### src/rtl/data_check_pkg.sv
// Shared types and constants for the data_check stream sink/checker.
package data_check_pkg;

  typedef enum logic [1:0] {
    StIdle  = 2'd0,
    StRecv  = 2'd1,
    StDrain = 2'd2
  } state_e;

  localparam logic [1:0] ERR_NONE  = 2'd0;
  localparam logic [1:0] ERR_DATA  = 2'd1;
  localparam logic [1:0] ERR_KEEP  = 2'd2;
  localparam logic [1:0] ERR_FRAME = 2'd3;

  localparam int unsigned DEFAULT_FRAME_LEN = 11;

  // Framing outranks keep, which outranks data, when one beat has several faults.
  function automatic logic [1:0] err_prio(input logic data_err, input logic keep_err,
                                          input logic frame_err);
    if (frame_err) return ERR_FRAME;
    if (keep_err)  return ERR_KEEP;
    if (data_err)  return ERR_DATA;
    return ERR_NONE;
  endfunction

endpackage

### src/rtl/data_check_sat_counter.sv
// Saturating up-counter with synchronous clear; clear beats increment.
module sat_counter #(
  parameter int unsigned Width = 32
) (
  input  logic             aclk,
  input  logic             aresetn,
  input  logic             inc_i,
  input  logic             clr_i,
  output logic [Width-1:0] count_o
);

  logic [Width-1:0] count_q, count_d;

  always_comb begin
    count_d = count_q;
    if (clr_i) begin
      count_d = '0;
    end else if (inc_i && (count_q != {Width{1'b1}})) begin
      count_d = count_q + Width'(1);
    end
  end

  always_ff @(posedge aclk) begin
    if (!aresetn) begin
      count_q <= '0;
    end else begin
      count_q <= count_d;
    end
  end

  assign count_o = count_q;

endmodule

### src/rtl/data_check.sv
// AXI4-Stream sink that checks framed incrementing-pattern traffic and keeps statistics.
module data_check
  import data_check_pkg::*;
#(
  parameter int unsigned DATA_W    = 256,
  parameter int unsigned KEEP_W    = 32,
  parameter int unsigned FRAME_LEN = DEFAULT_FRAME_LEN,
  parameter int unsigned CNT_W     = 32
) (
  input  logic              aclk,
  input  logic              aresetn,
  input  logic              check_en,
  input  logic              clr_stats,
  input  logic              axis_tvalid,
  output logic              axis_tready,
  input  logic [DATA_W-1:0] axis_tdata,
  input  logic [KEEP_W-1:0] axis_tkeep,
  input  logic              axis_tlast,
  output logic [CNT_W-1:0]  good_frames,
  output logic [CNT_W-1:0]  bad_frames,
  output logic [CNT_W-1:0]  beat_count,
  output logic              frame_done,
  output logic              frame_ok,
  output logic              err_sticky,
  output logic [1:0]        err_code
);

  localparam int unsigned IdxW = $clog2(FRAME_LEN + 1);
  localparam logic [IdxW-1:0] LastIdx = IdxW'(FRAME_LEN);

  state_e            state_q, state_d;
  logic [DATA_W-1:0] exp_q, exp_d;
  logic [IdxW-1:0]   idx_q, idx_d;
  logic              frame_err_q, frame_err_d;
  logic              tready_q, tready_d;
  logic              done_q, done_d;
  logic              ok_q, ok_d;
  logic              sticky_q, sticky_d;
  logic [1:0]        code_q, code_d;

  logic            accept;
  logic            checking;
  logic            close;
  logic            data_err, keep_err, framing_err, beat_err;
  logic            frame_bad;
  logic [IdxW-1:0] beat_num;

  assign accept   = axis_tvalid & tready_q;
  // idx_q counts beats already taken in this frame, so the incoming beat is idx_q + 1.
  assign beat_num = idx_q + IdxW'(1);
  assign data_err = (axis_tdata != exp_q);
  assign keep_err = (axis_tkeep != {KEEP_W{1'b1}});

  always_comb begin
    state_d     = state_q;
    exp_d       = exp_q;
    idx_d       = idx_q;
    frame_err_d = frame_err_q;
    code_d      = code_q;
    checking    = 1'b0;
    close       = 1'b0;
    framing_err = 1'b0;

    unique case (state_q)
      StIdle, StRecv: begin
        if (accept) begin
          checking = 1'b1;
          exp_d    = exp_q + DATA_W'(1);
          idx_d    = beat_num;
          if (axis_tlast) begin
            framing_err = (beat_num != LastIdx);
            close       = 1'b1;
            state_d     = StIdle;
          end else if (beat_num == LastIdx) begin
            framing_err = 1'b1;
            state_d     = StDrain;
          end else begin
            state_d = StRecv;
          end
        end
      end
      StDrain: begin
        if (accept && axis_tlast) begin
          close   = 1'b1;
          state_d = StIdle;
        end
      end
      default: state_d = StIdle;
    endcase

    beat_err  = checking & (data_err | keep_err | framing_err);
    frame_bad = frame_err_q | beat_err;

    if (beat_err) begin
      code_d = err_prio(data_err, keep_err, framing_err);
    end

    if (close) begin
      exp_d       = DATA_W'(1);
      idx_d       = '0;
      frame_err_d = 1'b0;
    end else if (beat_err) begin
      frame_err_d = 1'b1;
    end

    done_d   = close;
    ok_d     = close & ~frame_bad;
    sticky_d = clr_stats ? 1'b0 : (sticky_q | beat_err);
    // Once a frame has started it is always drained to completion, whatever check_en does.
    tready_d = (state_d == StIdle) ? check_en : 1'b1;
  end

  always_ff @(posedge aclk) begin
    if (!aresetn) begin
      state_q     <= StIdle;
      exp_q       <= DATA_W'(1);
      idx_q       <= '0;
      frame_err_q <= 1'b0;
      tready_q    <= 1'b0;
      done_q      <= 1'b0;
      ok_q        <= 1'b0;
      sticky_q    <= 1'b0;
      code_q      <= ERR_NONE;
    end else begin
      state_q     <= state_d;
      exp_q       <= exp_d;
      idx_q       <= idx_d;
      frame_err_q <= frame_err_d;
      tready_q    <= tready_d;
      done_q      <= done_d;
      ok_q        <= ok_d;
      sticky_q    <= sticky_d;
      code_q      <= code_d;
    end
  end

  sat_counter #(
    .Width(CNT_W)
  ) u_good_cnt (
    .aclk   (aclk),
    .aresetn(aresetn),
    .inc_i  (close & ~frame_bad),
    .clr_i  (clr_stats),
    .count_o(good_frames)
  );

  sat_counter #(
    .Width(CNT_W)
  ) u_bad_cnt (
    .aclk   (aclk),
    .aresetn(aresetn),
    .inc_i  (close & frame_bad),
    .clr_i  (clr_stats),
    .count_o(bad_frames)
  );

  sat_counter #(
    .Width(CNT_W)
  ) u_beat_cnt (
    .aclk   (aclk),
    .aresetn(aresetn),
    .inc_i  (accept),
    .clr_i  (clr_stats),
    .count_o(beat_count)
  );

  assign axis_tready = tready_q;
  assign frame_done  = done_q;
  assign frame_ok    = ok_q;
  assign err_sticky  = sticky_q;
  assign err_code    = code_q;

endmodule

### config.mk
export PLATFORM = asap7
export DESIGN_NAME = data_check
export DESIGN_NICKNAME = d
export VERILOG_FILES = /design/src/rtl/data_check_pkg.sv /design/src/rtl/data_check_sat_counter.sv /design/src/rtl/data_check.sv
export SDC_FILE = /design/constraint.sdc
export NUM_CORES = 1
export LEC_CHECK = 0
export BUFFER_PORTS_ARGS = -buffer_cell BUFx4_ASAP7_75t_R
export CAP_MARGIN = 5
export CORE_MARGIN = 1.2
export CORE_UTILIZATION = 54
export CORNER = WC
export DETAILED_ROUTE_END_ITERATION = 16
export PLACE_DENSITY = 0.83
export REMOVE_ABC_BUFFERS = 1
export SYNTH_ARGS = -nofsm -noshare
export SYNTH_HDL_FRONTEND = slang
export SYNTH_HIERARCHICAL = 1
export SYNTH_MINIMUM_KEEP_SIZE = 0
export SYNTH_SLANG_ARGS = --single-unit
### constraint.sdc
# times in ps, capacitances in fF
create_clock -name aclk -period 732 [get_ports aclk]
set_input_delay 109.8 -clock aclk [delete_from_list [all_inputs] [get_ports aclk]]
set_output_delay 109.8 -clock aclk [all_outputs]
set_load 3 [all_outputs]
# Yosys cells after proc, flatten, opt, wreduce, memory -nomap -nowiden
# Index checks and enable logic that the tools add are counted.
dict set report word_totals {
  register_bits 365
  elab_cells 77
}
dict set report op_classes {
  eq_ne 9
  n_reduce_logical 10
  add_sub_neg 5
  bitwise 10
  muxes 31
}
# operator count
set op_table {}
lappend op_table {{256-bit by 1-bit adder with 256-bit output (second input constant)} 1}
lappend op_table {{256-bit != test} 1}
lappend op_table {{32-bit != test (second input constant)} 4}
lappend op_table {{32-bit by 1-bit adder with 32-bit output (second input constant)} 3}
lappend op_table {{2-bit two-way mux} 10}
lappend op_table {{1-bit two-way mux} 19}
lappend op_table {{2-bit OR reduction} 3}
lappend op_table {{4-bit by 1-bit adder with 4-bit output (second input constant)} 1}
lappend op_table {{1-bit bitwise AND} 4}
lappend op_table {{4-bit equality test (second input constant)} 1}
lappend op_table {{1-bit logical AND} 4}
lappend op_table {{2-bit logical NOT} 2}
lappend op_table {{4-bit != test (second input constant)} 1}
lappend op_table {{1-bit OR} 4}
lappend op_table {{2-bit one-hot mux with 2 select lines} 1}
lappend op_table {{2-bit by 1-bit equality test with 1-bit output (second input constant)} 1}
lappend op_table {{2-bit equality test (second input constant)} 1}
lappend op_table {{1-bit NOT} 2}
lappend op_table {{1-bit one-hot mux with 2 select lines} 1}
lappend op_table {{2-bit AND reduction} 1}

# Longest topological paths before layout
# Gate-level depths: netlist (run 1).
dict set report depth {
  depth_word 17
  mapped_depth 15
  ltp_nobuf 13
}

# Cells and area by module
# Netlist (run 1), hierarchy kept.
# module cells_per_inst area_per_inst_um2 seq_area_each_um2 instances
set modules_own_cells {}
lappend modules_own_cells {data_check 2306 302.331 78.440 1}
lappend modules_own_cells {{sat_counter (u_bad_cnt ...)} 197 24.684 9.331 2}
lappend modules_own_cells {{sat_counter (u_good_cnt)} 217 26.594 9.331 1}

# Worst setup path after synthesis (run 1)
# No wires, ideal clock.
dict set report synth_timing {
  path_kind {register -> register}
  from {register exp_q[68]}
  to {register u_good_cnt.count_q[23], in the netlist u_good_cnt/count_o[23]}
  required_ps 704.7
  stages_incl_launch_ff 15
  arrival_ps 747.0
  setup_time_ps 27.3
  path_slack_ps -42.3
  cell_sequence {DFFHQNx1 > BUFx2 > XNOR2x2 > OR4x1 > OR5x1 > NOR3x1 > AND5x1 > AO21x1 > AND4x1 > INVx1 > OR4x1 > NOR2x1 > AND3x1 > OA211x2 > BUFx3}
}
dict set report synth_via {
  elab_chain_len 8
}
# item line_no
set synth_rtl {}
lappend synth_rtl {{start, declared} data_check.sv:32} ;# logic [DATA_W-1:0] exp_q, exp_d;
lappend synth_rtl {{start signal, assigned} data_check.sv:126} ;# exp_q <= exp_d;
lappend synth_rtl {{256-bit != test} data_check.sv:51} ;# assign data_err = (axis_tdata != exp_q);
lappend synth_rtl {{1-bit OR (2 in series)} data_check.sv:91} ;# beat_err = checking & (data_err | keep_err | framing_err);
lappend synth_rtl {{1-bit bitwise AND} data_check.sv:91}
lappend synth_rtl {{1-bit OR} data_check.sv:92} ;# frame_bad = frame_err_q | beat_err;
lappend synth_rtl {{1-bit NOT} -}
lappend synth_rtl {{1-bit bitwise AND} -}
lappend synth_rtl {{via ok_d} data_check.sv:37} ;# logic ok_q, ok_d;
lappend synth_rtl {{1-bit logical AND} data_check_sat_counter.sv:18} ;# end else if (inc_i && (count_q != {Width{1'b1}})) begin
lappend synth_rtl {{end signal, assigned} data_check_sat_counter.sv:27} ;# count_q <= count_d;
lappend synth_rtl {{end, declared} data_check_sat_counter.sv:12} ;# logic [Width-1:0] count_q, count_d;
# The timed path passes the listed nets, and every way through them passes these cells.
# A chain may end at the register's enable or synchronous reset.

# Final worst setup path (run 1)
dict set report layout_timing {
  from {register exp_q[184]}
  to {register u_good_cnt.count_q[27], in the netlist u_good_cnt/count_o[27]}
}
# Same word-level chain as after synthesis.

==> results of run 1 <==
-- worst max-delay path: stages (launching register included) --
cell and delay (ps):
DFFHQNx1_ASAP7_75t_R 109, XNOR2x2_ASAP7_75t_R 70, OR4x1_ASAP7_75t_R 63, OR4x1_ASAP7_75t_R 69
NOR3x1_ASAP7_75t_R 33, AND5x2_ASAP7_75t_R 62, AO21x1_ASAP7_75t_R 36, AND4x1_ASAP7_75t_R 56
INVx1_ASAP7_75t_R 22, OR4x1_ASAP7_75t_R 77, OR4x1_ASAP7_75t_R 76, OR3x1_ASAP7_75t_R 55
AOI211x1_ASAP7_75t_R 25
-- flip-flops by register name, indices dropped and copies added (netlist names) --
register	flops
axis_tready	1
frame_done	1
u_bad_cnt/count_o	32
exp_q	256
frame_err_q	1
err_sticky	1
state_q	2
err_code	2
u_good_cnt/count_o	32
u_beat_cnt/count_o	32
idx_q	4
frame_ok	1
-- synthesized netlist by cell type, types with 93 or more instances --
| library cell | count | area share [%] |
|---|---|---|
| AND3x1_ASAP7_75t_R | 93 | 2.2 |
| NOR2x1_ASAP7_75t_R | 93 | 2.2 |
| BUFx2_ASAP7_75t_R | 145 | 2.8 |
| INVx1_ASAP7_75t_R | 134 | 1.5 |
| DFFHQNx1_ASAP7_75t_R | 365 | 28 |
| AND2x2_ASAP7_75t_R | 247 | 5.7 |
| OR3x1_ASAP7_75t_R | 252 | 5.8 |
| OR2x2_ASAP7_75t_R | 95 | 2.2 |
| OR4x1_ASAP7_75t_R | 457 | 12 |
| XOR2x2_ASAP7_75t_R | 204 | 8.6 |
| OR5x1_ASAP7_75t_R | 182 | 5.6 |
| XNOR2x2_ASAP7_75t_R | 230 | 9.8 |
-- worst paths after layout --
kind / slack [ps] / cells past startpoint / to
setup / recovery: -58 / 12 / u_good_cnt/count_o[27]
hold reg to reg: 84 / 1 / u_bad_cnt/count_o[0]
hold / removal: 44 / 2 / state_q[0]
setup reg to reg: -58 / 12 / u_good_cnt/count_o[27]
-- logic make-up (layout without fill, tap and decap cells) --
kind of cell | after synthesis | after routing | share of synthesized area, %
compound gates | 223 | 224 | 7.12
buf+inv | 315 | 1064 | 5.28
xor+xnor | 436 | 436 | 18.5
flops | 365 | 365 | 28.1
simple gates | 1578 | 1579 | 41.0
-- repair_timing --
action,4_1_cts,5_1_grt
gates resized for setup,24,16
cloned,0,2
endpoints found under the setup margin,44,48
pin swaps,42,17
setup buffers,15,12
-- where the power goes --
| part | total [mW] | internal [mW] | leakage [nW] | switching (mW) |
|---|---|---|---|---|
| Sequential | 0.469 | 0.467 | 915 | 0.000856 |
| Combinational | 0.115 | 0.0614 | 5080 | 0.0481 |
| Clock | 0.367 | 0.197 | 191 | 0.170 |
-- stage by stage --
stage          worst slack (ps)  instance area, sq um
6_report                  -57.9                   459
5_1_grt                   -61.7                   459
4_1_cts                   -39.4                   458
3_5_place_dp               -117                   447
3_3_place_gp               -109                   447
2_1_floorplan              -615                   364
-- per-layer routing --
metal / wire (um) / up-vias / global-route usage, % / share of wire [%]
M1: - / 12300 / - / -
M2: 3660 / 17700 / 35.6 / 27
M3: 5980 / 4425 / 35.4 / 44
M4: 2530 / 1061 / 10.0 / 18
M5: 1370 / 96 / 10.1 / 10
M6: 94 / 12 / 0.494 / 0.69
M7: 33 / - / 0.436 / 0.24
-- cells in the final DEF, fill, tap and decap left out, types with 37 or more instances in the layout --
| cell | n |
|---|---|
| NOR3x1_ASAP7_75t_R | 37 |
| OR5x1_ASAP7_75t_R | 181 |
| INVx1_ASAP7_75t_R | 133 |
| DFFHQNx1_ASAP7_75t_R | 365 |
| OR3x1_ASAP7_75t_R | 252 |
| OR4x1_ASAP7_75t_R | 456 |
| BUFx4_ASAP7_75t_R | 395 |
| OAI21x1_ASAP7_75t_R | 67 |
| NOR2x1_ASAP7_75t_R | 91 |
| AND2x2_ASAP7_75t_R | 247 |
| OR2x2_ASAP7_75t_R | 95 |
| AND3x1_ASAP7_75t_R | 93 |
| XNOR2x2_ASAP7_75t_R | 230 |
| XOR2x2_ASAP7_75t_R | 204 |
| BUFx2_ASAP7_75t_R | 460 |
-- final cells by class --
cell class	count	share of cell area [%]
Clock inverter	3	0.0635
Inverter	136	1.30
Clock buffer	37	1.93
Sequential cell	365	23.2
Tap cell	243	1.54
Multi-Input combinational cell	2239	55.1
Timing Repair Buffer	888	16.9
==> impl_metrics.xml, run 1 <==
<?xml version="1.0" encoding="UTF-8"?>
<metrics>
  <group name="pwr">
    <metric name="total_power" unit="mW">0.951</metric>
    <metric name="power.leakage" unit="nW">6190</metric>
    <metric name="ir_worst_vdd" unit="mV">2.08</metric>
    <metric name="power-per-cell-area" unit="nW/um^2">2070</metric>
  </group>
  <group name="sta">
    <metric name="drv_slew" unit="">0</metric>
    <metric name="timing.final.ws_setup" unit="ps">-57.9</metric>
    <metric name="final.period_utilization" unit="%">108</metric>
    <metric name="finalSetupTns" unit="ps">-865</metric>
    <metric name="hold_slack" unit="ps">44.0</metric>
    <metric name="unrepaired_setup_endpoints_after_global_routing" unit="">true</metric>
    <metric name="finish_stage_setup_viols" unit="">35</metric>
    <metric name="timing.slew.headroom" unit="%">15.0</metric>
    <metric name="finalWorstPathRequiredPeriod" unit="ps">790</metric>
    <metric name="max_clock_freq" unit="MHz">1270</metric>
    <metric name="timing_worst_slew_pin_value" unit="ps">272</metric>
    <metric name="worst_clock_skew" unit="ps">19.6</metric>
    <metric name="finalHoldViolCount" unit="">0</metric>
  </group>
  <group name="yosys">
    <metric name="synth_async_sr_flop_share" unit="%">0</metric>
    <metric name="synth-seq-area-share" unit="%">28.1</metric>
    <metric name="synthesis.area_per_instance" unit="sq um">0.130</metric>
    <metric name="synthesis_stage_register_bit_count" unit="">365</metric>
    <metric name="warning_count_from_the_yosys_run" unit="">35</metric>
    <metric name="netlist-cell-type-count" unit="">42</metric>
    <metric name="ys.flop_type" unit="">DFFHQNx1_ASAP7_75t_R</metric>
    <metric name="synthCells" unit="">2917</metric>
    <metric name="syn-cell-area" unit="sq um">378</metric>
  </group>
  <group name="clock_tree">
    <metric name="tritoncts" unit="">done</metric>
    <metric name="cts_htree_levels" unit="">1</metric>
    <metric name="insertion_delay" unit="ps">145</metric>
    <metric name="hold_buffers" unit="">0</metric>
    <metric name="clk_path_buf_depth" unit="">3</metric>
    <metric name="ctsRootBufferMaster" unit="">BUFx8_ASAP7_75t_R</metric>
    <metric name="tritoncts.num_buffers" unit="">23</metric>
    <metric name="cts.reportedPaths.clkPinSlew" unit="ps">23</metric>
    <metric name="clock_sinks" unit="">365</metric>
  </group>
  <group name="placed_design">
    <metric name="total_of_buffers_placed_on_input_and_output_ports" unit="">395</metric>
    <metric name="dp_hpwl" unit="mm">11.3</metric>
    <metric name="gp_congestion" unit="">0.750</metric>
    <metric name="dpl.cell_count" unit="">3844</metric>
  </group>
  <group name="die">
    <metric name="io_pins" unit="">396</metric>
    <metric name="die_width" unit="um">28.9</metric>
    <metric name="placement_rows" unit="">97</metric>
    <metric name="die_area" unit="sq um">833</metric>
    <metric name="core_area" unit="sq um">692</metric>
    <metric name="chipHeight" unit="um">28.9</metric>
    <metric name="initial_core_util" unit="%">54.7</metric>
  </group>
  <group name="detailed_routing">
    <metric name="drt_iter0_markers" unit="">1148</metric>
    <metric name="route.vias.total" unit="">35600</metric>
    <metric name="ant_nets" unit="">0</metric>
    <metric name="post_drt_via_cell_ratio" unit="">9.10</metric>
    <metric name="drt-pass1-iter-count" unit="">4</metric>
    <metric name="drc_violation_count_after_routing" unit="">0</metric>
    <metric name="drt-wirelength-per-cell" unit="um">3.49</metric>
    <metric name="drt_wl_total" unit="mm">13.7</metric>
  </group>
  <group name="global_route">
    <metric name="grt.total_usage" unit="%">18.6</metric>
    <metric name="via_count_of_the_first_global_routing_pass" unit="">31400</metric>
    <metric name="grt_max_degree" unit="">85</metric>
    <metric name="grt_first_pass_wirelength" unit="mm">18.9</metric>
    <metric name="global_route.overflow_total" unit="">0</metric>
  </group>
  <group name="outcome">
    <metric name="outcome" unit="">finished, violations left</metric>
    <metric name="violations" unit="">negative setup slack</metric>
  </group>
  <group name="critical_path">
    <metric name="worst_setup_path_start_kind" unit="">flop</metric>
    <metric name="ff_to_ff_start" unit="">exp_q[184]</metric>
    <metric name="critical_path_class" unit="">reg2reg</metric>
    <metric name="required_time_at_the_endpoint_of_the_critical_path" unit="ps">839</metric>
    <metric name="end_kind" unit="">flop</metric>
    <metric name="crit_start" unit="">exp_q[184]</metric>
    <metric name="critical_path.max_fanout" unit="">5</metric>
    <metric name="critPathArrivalTime" unit="ps">896</metric>
  </group>
  <group name="min_path">
    <metric name="min_path_type" unit="">in2reg</metric>
    <metric name="hold_path_start" unit="">aresetn</metric>
  </group>
  <group name="final_layout">
    <metric name="final_core_util" unit="%">66.4</metric>
    <metric name="antenna-diode-count" unit="">0</metric>
    <metric name="seqCellArea" unit="sq um">106</metric>
    <metric name="stdcell_count" unit="">3911</metric>
    <metric name="multi_input_area" unit="sq um">253</metric>
    <metric name="layout-drive-gt1-share" unit="%">49.4</metric>
    <metric name="syn_to_final_growth" unit="%">21.4</metric>
    <metric name="nets" unit="">3947</metric>
    <metric name="final.fill_count" unit="">3284</metric>
  </group>
  <group name="flow_run">
    <metric name="drv_cap" unit="">0</metric>
  </group>
</metrics>
Note: power is estimated with default switching activity, not from simulation.
==> inputs of run 2 (changes only) <==
Settings changed: MAX_ROUTING_LAYER from default to M5.
==> run 2 against run 1 <==
The flow still finishes with violations (negative setup slack). Sequential power barely moved. Clock power rose by 6.5%. Combinational power barely moved. Maximum frequency rose by 0.67%. Critical endpoint unchanged. Largest cell class unchanged.
==> impl_metrics.xml, run 2 (synthesis gave the netlist of run 1 again) <==
<?xml version="1.0" encoding="UTF-8"?>
<metrics>
  <group name="outcome">
    <metric name="outcome" unit="">finished, violations left</metric>
    <metric name="violations" unit="">negative setup slack</metric>
  </group>
  <group name="die">
    <metric name="placement_rows" unit="">97</metric>
    <metric name="chipHeight" unit="um">28.9</metric>
    <metric name="die_width" unit="um">28.9</metric>
    <metric name="initial_core_util" unit="%">54.7</metric>
    <metric name="io_pins" unit="">396</metric>
    <metric name="die_area" unit="sq um">833</metric>
    <metric name="core_area" unit="sq um">692</metric>
  </group>
  <group name="final_layout">
    <metric name="final.fill_count" unit="">3294</metric>
    <metric name="antenna-diode-count" unit="">0</metric>
    <metric name="syn_to_final_growth" unit="%">21.1</metric>
    <metric name="most_common_library_cell_in_the_layout_ignoring_fill_and_taps" unit="">OR4x1_ASAP7_75t_R</metric>
    <metric name="layout-drive-gt1-share" unit="%">49.1</metric>
    <metric name="nets" unit="">3925</metric>
    <metric name="layout_common_cells" unit="">OR4x1_ASAP7_75t_R, BUFx2_ASAP7_75t_R, BUFx4_ASAP7_75t_R</metric>
    <metric name="stdcell_count" unit="">3890</metric>
    <metric name="registers.top_by_ff_count" unit="">exp_q</metric>
    <metric name="largest_reg_flops" unit="">256</metric>
    <metric name="final_area" unit="sq um">458</metric>
  </group>
  <group name="placed_design">
    <metric name="placedInstanceArea" unit="sq um">446</metric>
    <metric name="dpl.cell_count" unit="">3839</metric>
    <metric name="total_of_buffers_placed_on_input_and_output_ports" unit="">395</metric>
    <metric name="gp_congestion" unit="">0.892</metric>
    <metric name="dp_hpwl" unit="mm">11.3</metric>
  </group>
  <group name="pwr">
    <metric name="power.leakage" unit="nW">6170</metric>
    <metric name="power-per-cell-area" unit="nW/um^2">2130</metric>
    <metric name="ir_worst_vdd" unit="mV">2.30</metric>
    <metric name="power.switching" unit="mW">0.224</metric>
    <metric name="p_sw_share" unit="%">23.0</metric>
    <metric name="pwr-share-clk" unit="%">40.2</metric>
    <metric name="combPwrFrac" unit="%">11.7</metric>
    <metric name="internal_power" unit="mW">0.743</metric>
    <metric name="relative_contribution_of_sequential_cells_to_total_power" unit="%">48.1</metric>
  </group>
  <group name="critical_path">
    <metric name="reg2reg_depth" unit="">12</metric>
    <metric name="end_kind" unit="">flop</metric>
    <metric name="critPathArrivalTime" unit="ps">885</metric>
    <metric name="ff_to_ff_start" unit="">exp_q[181]</metric>
    <metric name="reg2reg_setup_slack" unit="ps">-53</metric>
    <metric name="rr_endpoint" unit="">u_good_cnt/count_o[27]</metric>
    <metric name="critical_path_class" unit="">reg2reg</metric>
    <metric name="worst_path_largest_cell_delay" unit="ps">93</metric>
    <metric name="worst_setup_path_start_kind" unit="">flop</metric>
    <metric name="critical_path.max_fanout" unit="">5</metric>
    <metric name="timing.critical_path.mode_cell" unit="">OR4x1_ASAP7_75t_R</metric>
    <metric name="required_time_at_the_endpoint_of_the_critical_path" unit="ps">832</metric>
    <metric name="timing.critical_path.slowest_stage_cell" unit="">DFFHQNx1_ASAP7_75t_R</metric>
    <metric name="worstPathCellList" unit="">XNOR2x2 &gt; OR4x1 &gt; OR5x1 &gt; NOR3x1 &gt; AND5x2 &gt; AO21x1 &gt; AND4x1 &gt; INVx1 &gt; OR4x1 &gt; OR4x1 &gt; OR3x1 &gt; AOI211x1</metric>
  </group>
  <group name="global_route">
    <metric name="grt.total_usage" unit="%">24.1</metric>
    <metric name="global_route.overflow_total" unit="">0</metric>
    <metric name="grt_max_degree" unit="">55</metric>
    <metric name="grt_first_pass_wirelength" unit="mm">19.0</metric>
    <metric name="via_count_of_the_first_global_routing_pass" unit="">31100</metric>
  </group>
  <group name="min_path">
    <metric name="hold_path_start" unit="">aresetn</metric>
    <metric name="holdPathEnd" unit="">axis_tready</metric>
    <metric name="min_path_type" unit="">in2reg</metric>
    <metric name="holdPathStages" unit="">2</metric>
  </group>
  <group name="sta">
    <metric name="drv_slew" unit="">0</metric>
    <metric name="final.period_utilization" unit="%">107</metric>
    <metric name="worst_clock_skew" unit="ps">19.3</metric>
    <metric name="timing.final.ws_setup" unit="ps">-52.7</metric>
    <metric name="finish_stage_setup_viols" unit="">23</metric>
    <metric name="timing.slew.headroom" unit="%">14.7</metric>
    <metric name="max_clock_freq" unit="MHz">1270</metric>
    <metric name="unrepaired_setup_endpoints_after_global_routing" unit="">true</metric>
    <metric name="finalWorstPathRequiredPeriod" unit="ps">785</metric>
    <metric name="finalHoldViolCount" unit="">0</metric>
    <metric name="timing_worst_slew_pin_value" unit="ps">273</metric>
  </group>
  <group name="detailed_routing">
    <metric name="drt-pass1-iter-count" unit="">5</metric>
    <metric name="drt_iter0_markers" unit="">1286</metric>
    <metric name="ant_nets" unit="">0</metric>
    <metric name="drt_wl_total" unit="mm">13.7</metric>
    <metric name="post_drt_via_cell_ratio" unit="">9.28</metric>
    <metric name="m2_routed_wirelength_after_detailed_routing" unit="mm">3.89</metric>
    <metric name="drc_violation_count_after_routing" unit="">0</metric>
    <metric name="route.m3.wl" unit="mm">6.21</metric>
    <metric name="route.vias.total" unit="">36100</metric>
    <metric name="drt-wirelength-per-cell" unit="um">3.51</metric>
    <metric name="wl_m4" unit="mm">2.46</metric>
  </group>
  <group name="clock_tree">
    <metric name="tritoncts" unit="">done</metric>
    <metric name="ctsRootBufferMaster" unit="">BUFx8_ASAP7_75t_R</metric>
    <metric name="insertion_delay" unit="ps">143</metric>
    <metric name="clock_sinks" unit="">365</metric>
    <metric name="cts_htree_levels" unit="">1</metric>
    <metric name="cts.reportedPaths.clkPinSlew" unit="ps">26</metric>
    <metric name="tritoncts.num_buffers" unit="">22</metric>
    <metric name="clk_path_buf_depth" unit="">3</metric>
  </group>
  <group name="flow_run">
    <metric name="drv_cap" unit="">0</metric>
  </group>
</metrics>
run 2: how the worst max path moves through the flow:
stage / cells past startpoint / start / slack, ps / end
after floorplan: 6 / axis_tready / -615 / exp_q[189]
after global placement: 14 / axis_tdata[20] / -105 / u_good_cnt/count_o[30]
after CTS: 12 / exp_q[0] / -36 / u_good_cnt/count_o[27]
final: 12 / exp_q[181] / -53 / u_good_cnt/count_o[27]
after global routing: 12 / exp_q[181] / -54 / u_good_cnt/count_o[27]
after detailed placement: 13 / axis_tdata[166] / -110 / u_good_cnt/count_o[27]
run 2: layout make-up:
cell class | instances | area (sq um) | area share, %
multi-input cells | 2237 | 253 | 55.1
flip-flops and latches | 365 | 106 | 23.2
repair buffers | 869 | 76.0 | 16.6
clock buffers | 35 | 9.43 | 2.06
well taps | 243 | 7.09 | 1.55
inverters | 136 | 5.99 | 1.31
clock inverters | 5 | 0.525 | 0.115
run 2: per-layer routing:
metal | global-route usage, % | vias up | part of all wire [%]
M1 | - | 12200 | -
M2 | 38.2 | 18200 | 28
M3 | 37.1 | 4636 | 46
M4 | 7.90 | 1015 | 18
M5 | 7.36 | 0 | 8.0
M6 | - | 0 | 0
M7 | - | - | 0
run 2: critical path, delay by kind of cell, from the launching register on:
| family | cells | cell delay, ps |
|---|---|---|
| buffers and inverters | 1 | 23 |
| DFF | 1 | 93 |
| and+or+nand+nor | 8 | 500 |
| AOI/OAI and AO/OA | 2 | 61 |
| xor gates and xnor gates | 1 | 64 |
run 2: power groups by stage:
stage | clock network (mW) | registers (mW) | logic [mW]
final | 0.391 | 0.468 | 0.114
after global routing | 0.402 | 0.468 | 0.115
after detailed placement | 0 | 0.484 | 0.111
after CTS | 0.388 | 0.469 | 0.111
after floorplan | 0 | 0.484 | 0.0484
after global placement | 0 | 0.484 | 0.110
run 2: stage by stage:
stage          hold WS, ps  TNS [ps]  power, mW  setup slack (ps)  utilization (%)
4_1_cts               44.3      -282      0.968             -36.3             66.2
3_3_place_gp          82.4     -3007      0.594              -105             64.5
5_1_grt               41.9      -678      0.985             -54.0             66.2
3_5_place_dp          83.1     -3288      0.595              -110             64.5
6_report              48.6      -600      0.974             -52.7             66.2
2_1_floorplan         79.4   -136222      0.533              -615                -
run 2: timing repair:
item	in CTS	in global routing
endpoints found under the hold margin	0	0
setup endpoints to repair	45	42
hold buffers	0	0
pin swaps	24	9
setup buffers	7	5
gates resized for setup	11	11
==> inputs of run 3 (changes only) <==
==> constraint.sdc (replaced) <==
# times in ps, capacitances in fF
create_clock -name aclk -period 732 [get_ports aclk]
set_input_delay 36.6 -clock aclk [delete_from_list [all_inputs] [get_ports aclk]]
set_output_delay 36.6 -clock aclk [all_outputs]
set_load 3 [all_outputs]
==> run 3 against run 2 <==
The flow still finishes with violations (negative setup slack). Clock-buffer cell count shrank 7. Register-to-register slack gained 17 ps. Highest routed layer unchanged. Sequential share of layout area grew 0.21 points.
==> impl_metrics.xml, run 3 (synthesis gave the netlist of run 1 again) <==
<?xml version="1.0" encoding="UTF-8"?>
<metrics>
  <group name="critical_path">
    <metric name="reg2reg_depth" unit="">12</metric>
    <metric name="required_time_at_the_endpoint_of_the_critical_path" unit="ps">835</metric>
    <metric name="rr_endpoint" unit="">u_good_cnt/count_o[27]</metric>
    <metric name="critical_path.max_fanout" unit="">6</metric>
    <metric name="reg2reg_setup_slack" unit="ps">-36</metric>
    <metric name="critical_path_class" unit="">reg2reg</metric>
    <metric name="critPathArrivalTime" unit="ps">871</metric>
    <metric name="ff_to_ff_start" unit="">exp_q[253]</metric>
    <metric name="worst_setup_path_start_kind" unit="">flop</metric>
    <metric name="end_kind" unit="">flop</metric>
  </group>
  <group name="detailed_routing">
    <metric name="post_drt_via_cell_ratio" unit="">9.34</metric>
    <metric name="route.m3.wl" unit="mm">6.36</metric>
    <metric name="route.vias.total" unit="">35800</metric>
    <metric name="ant_nets" unit="">0</metric>
    <metric name="drt-pass1-iter-count" unit="">6</metric>
    <metric name="drt_iter0_markers" unit="">1212</metric>
    <metric name="drt_wl_total" unit="mm">13.8</metric>
    <metric name="wl_m4" unit="mm">2.44</metric>
    <metric name="m2_routed_wirelength_after_detailed_routing" unit="mm">3.88</metric>
    <metric name="drt-wirelength-per-cell" unit="um">3.59</metric>
    <metric name="drc_violation_count_after_routing" unit="">0</metric>
  </group>
  <group name="sta">
    <metric name="finish_stage_setup_viols" unit="">26</metric>
    <metric name="timing.slew.headroom" unit="%">17.3</metric>
    <metric name="max_clock_freq" unit="MHz">1300</metric>
    <metric name="unrepaired_setup_endpoints_after_global_routing" unit="">true</metric>
    <metric name="finalWorstPathRequiredPeriod" unit="ps">768</metric>
    <metric name="final.period_utilization" unit="%">105</metric>
    <metric name="finalSetupTns" unit="ps">-420</metric>
    <metric name="timing.final.ws_setup" unit="ps">-35.6</metric>
    <metric name="drv_slew" unit="">0</metric>
    <metric name="timing_worst_slew_pin_value" unit="ps">265</metric>
    <metric name="finalHoldViolCount" unit="">0</metric>
    <metric name="worst_clock_skew" unit="ps">17.0</metric>
  </group>
  <group name="pwr">
    <metric name="ir_worst_vdd" unit="mV">1.83</metric>
    <metric name="power.leakage" unit="nW">6080</metric>
    <metric name="power-per-cell-area" unit="nW/um^2">2080</metric>
  </group>
  <group name="final_layout">
    <metric name="registers.top_by_ff_count" unit="">exp_q</metric>
    <metric name="antenna-diode-count" unit="">0</metric>
    <metric name="layout_common_cells" unit="">OR4x1_ASAP7_75t_R, BUFx4_ASAP7_75t_R, BUFx2_ASAP7_75t_R</metric>
    <metric name="largest_reg_flops" unit="">256</metric>
    <metric name="syn_to_final_growth" unit="%">20.0</metric>
    <metric name="most_common_library_cell_in_the_layout_ignoring_fill_and_taps" unit="">OR4x1_ASAP7_75t_R</metric>
    <metric name="seqCellArea" unit="sq um">106</metric>
    <metric name="final.fill_count" unit="">3325</metric>
    <metric name="layout-drive-gt1-share" unit="%">48.3</metric>
    <metric name="multi_input_area" unit="sq um">253</metric>
    <metric name="nets" unit="">3871</metric>
  </group>
  <group name="outcome">
    <metric name="outcome" unit="">finished, violations left</metric>
    <metric name="violations" unit="">negative setup slack</metric>
  </group>
  <group name="min_path">
    <metric name="holdPathStages" unit="">3</metric>
    <metric name="min_path_type" unit="">in2reg</metric>
    <metric name="holdPathEnd" unit="">err_sticky</metric>
    <metric name="hold_path_start" unit="">aresetn</metric>
  </group>
  <group name="clock_tree">
    <metric name="tritoncts" unit="">done</metric>
    <metric name="clock_sinks" unit="">365</metric>
    <metric name="insertion_delay" unit="ps">143</metric>
    <metric name="ctsRootBufferMaster" unit="">BUFx8_ASAP7_75t_R</metric>
    <metric name="cts.reportedPaths.clkPinSlew" unit="ps">26</metric>
    <metric name="clk_path_buf_depth" unit="">3</metric>
    <metric name="tritoncts.num_buffers" unit="">22</metric>
    <metric name="cts_htree_levels" unit="">1</metric>
  </group>
  <group name="placed_design">
    <metric name="total_of_buffers_placed_on_input_and_output_ports" unit="">395</metric>
    <metric name="dp_hpwl" unit="mm">11.4</metric>
    <metric name="post-place-ws" unit="ps">-48.8</metric>
    <metric name="gp_congestion" unit="">0.907</metric>
  </group>
  <group name="die">
    <metric name="die_width" unit="um">28.9</metric>
    <metric name="initial_core_util" unit="%">54.7</metric>
    <metric name="io_pins" unit="">396</metric>
    <metric name="placement_rows" unit="">97</metric>
    <metric name="chipHeight" unit="um">28.9</metric>
    <metric name="core_area" unit="sq um">692</metric>
    <metric name="die_area" unit="sq um">833</metric>
  </group>
  <group name="global_route">
    <metric name="grt_first_pass_wirelength" unit="mm">19.2</metric>
    <metric name="grt.total_usage" unit="%">24.4</metric>
    <metric name="via_count_of_the_first_global_routing_pass" unit="">30600</metric>
    <metric name="grt_max_degree" unit="">61</metric>
    <metric name="global_route.overflow_total" unit="">0</metric>
  </group>
  <group name="flow_run">
    <metric name="drv_cap" unit="">0</metric>
  </group>
</metrics>
==> run 3: changes by cell type in the layout (fill, tap and decap cells not counted), moves of 2 or more <==
cell and change:
BUFx2_ASAP7_75t_R -56, BUFx5_ASAP7_75t_R -4, INVx3_ASAP7_75t_R +4, BUFx6f_ASAP7_75t_R +3, CKINVDCx5p33_ASAP7_75t_R +3, BUFx10_ASAP7_75t_R -2, BUFx24_ASAP7_75t_R -2, INVx5_ASAP7_75t_R +2
INVx6_ASAP7_75t_R -2, OR5x1_ASAP7_75t_R +2, OR5x2_ASAP7_75t_R -2
==> run 3: power breakdown <==
part / total [mW] / switching (mW) / leakage, nW / internal (mW)
Sequential: 0.468 / 0.000820 / 915 / 0.466
Combinational: 0.112 / 0.0483 / 4970 / 0.0588
Clock: 0.365 / 0.180 / 189 / 0.186
Total: 0.946 / 0.229 / 6080 / 0.711
==> run 3: how the worst max path moves through the flow <==
stage,start,endpoint,slack (ps)
finish,exp_q[253],u_good_cnt/count_o[27],-36
global route,exp_q[253],u_good_cnt/count_o[27],-46
CTS,exp_q[247],u_good_cnt/count_o[27],-23
detailed placement,exp_q[156],u_good_cnt/count_o[27],-49
global placement,exp_q[156],u_good_cnt/count_o[24],-48
floorplan,axis_tready,exp_q[189],-615
==> run 3: what timing repair did <==
| action | in CTS | in global routing |
|---|---|---|
| resized for setup | 14 | 12 |
| hold endpoints to repair | 13 | 1 |
| gates cloned | 0 | 0 |
| setup buffers | 11 | 5 |
| hold buffers | 7 | 1 |
| pin swaps | 23 | 5 |
| endpoints found under the setup margin | 43 | 34 |
==> run 3: final cells by class <==
class                      instances  share of cell area [%]
tap                              243                    1.56
timing repair buffer             815                    15.9
sequential                       365                    23.4
inverter                         136                    1.32
clock inverter                    12                   0.385
clock buffer                      28                    1.74
multi-input combinational       2237                    55.7
==> run 3: layer usage <==
| metal | track usage [%] | up-vias | share of wire [%] |
|---|---|---|---|
| M2 | 38.2 | 18000 | 28 |
| M7 | - | - | 0 |
| M3 | 38.3 | 4726 | 46 |
| M5 | 7.66 | 0 | 8.0 |
| M6 | - | 0 | 0 |
| M1 | - | 12100 | - |
| M4 | 7.61 | 955 | 18 |
==> run 3: through the flow <==
step	util (%)	power, mW	cell area (sq um)	std cells	hold WS, ps
after floorplan	-	0.533	364	2738	43.6
after detailed placement	63.8	0.592	442	3774	83.9
after CTS	65.5	0.939	453	3831	0.0559
after global routing	65.6	0.956	454	3836	15.2
after global placement	63.8	0.592	442	3774	82.3
final	65.6	0.946	454	3836	13.9
==> run 3: worst max-delay path, cell delays in order, from the launching register on <==
cell and delay (ps):
DFFHQNx1_ASAP7_75t_R 85, XNOR2x2_ASAP7_75t_R 65, OR4x1_ASAP7_75t_R 73, OR4x1_ASAP7_75t_R 68
NOR3x1_ASAP7_75t_R 28, AND5x2_ASAP7_75t_R 65, AO21x1_ASAP7_75t_R 35, AND4x1_ASAP7_75t_R 55
INVx1_ASAP7_75t_R 21, OR4x1_ASAP7_75t_R 74, OR4x1_ASAP7_75t_R 75, OR3x1_ASAP7_75t_R 56
AOI211x1_ASAP7_75t_R 24
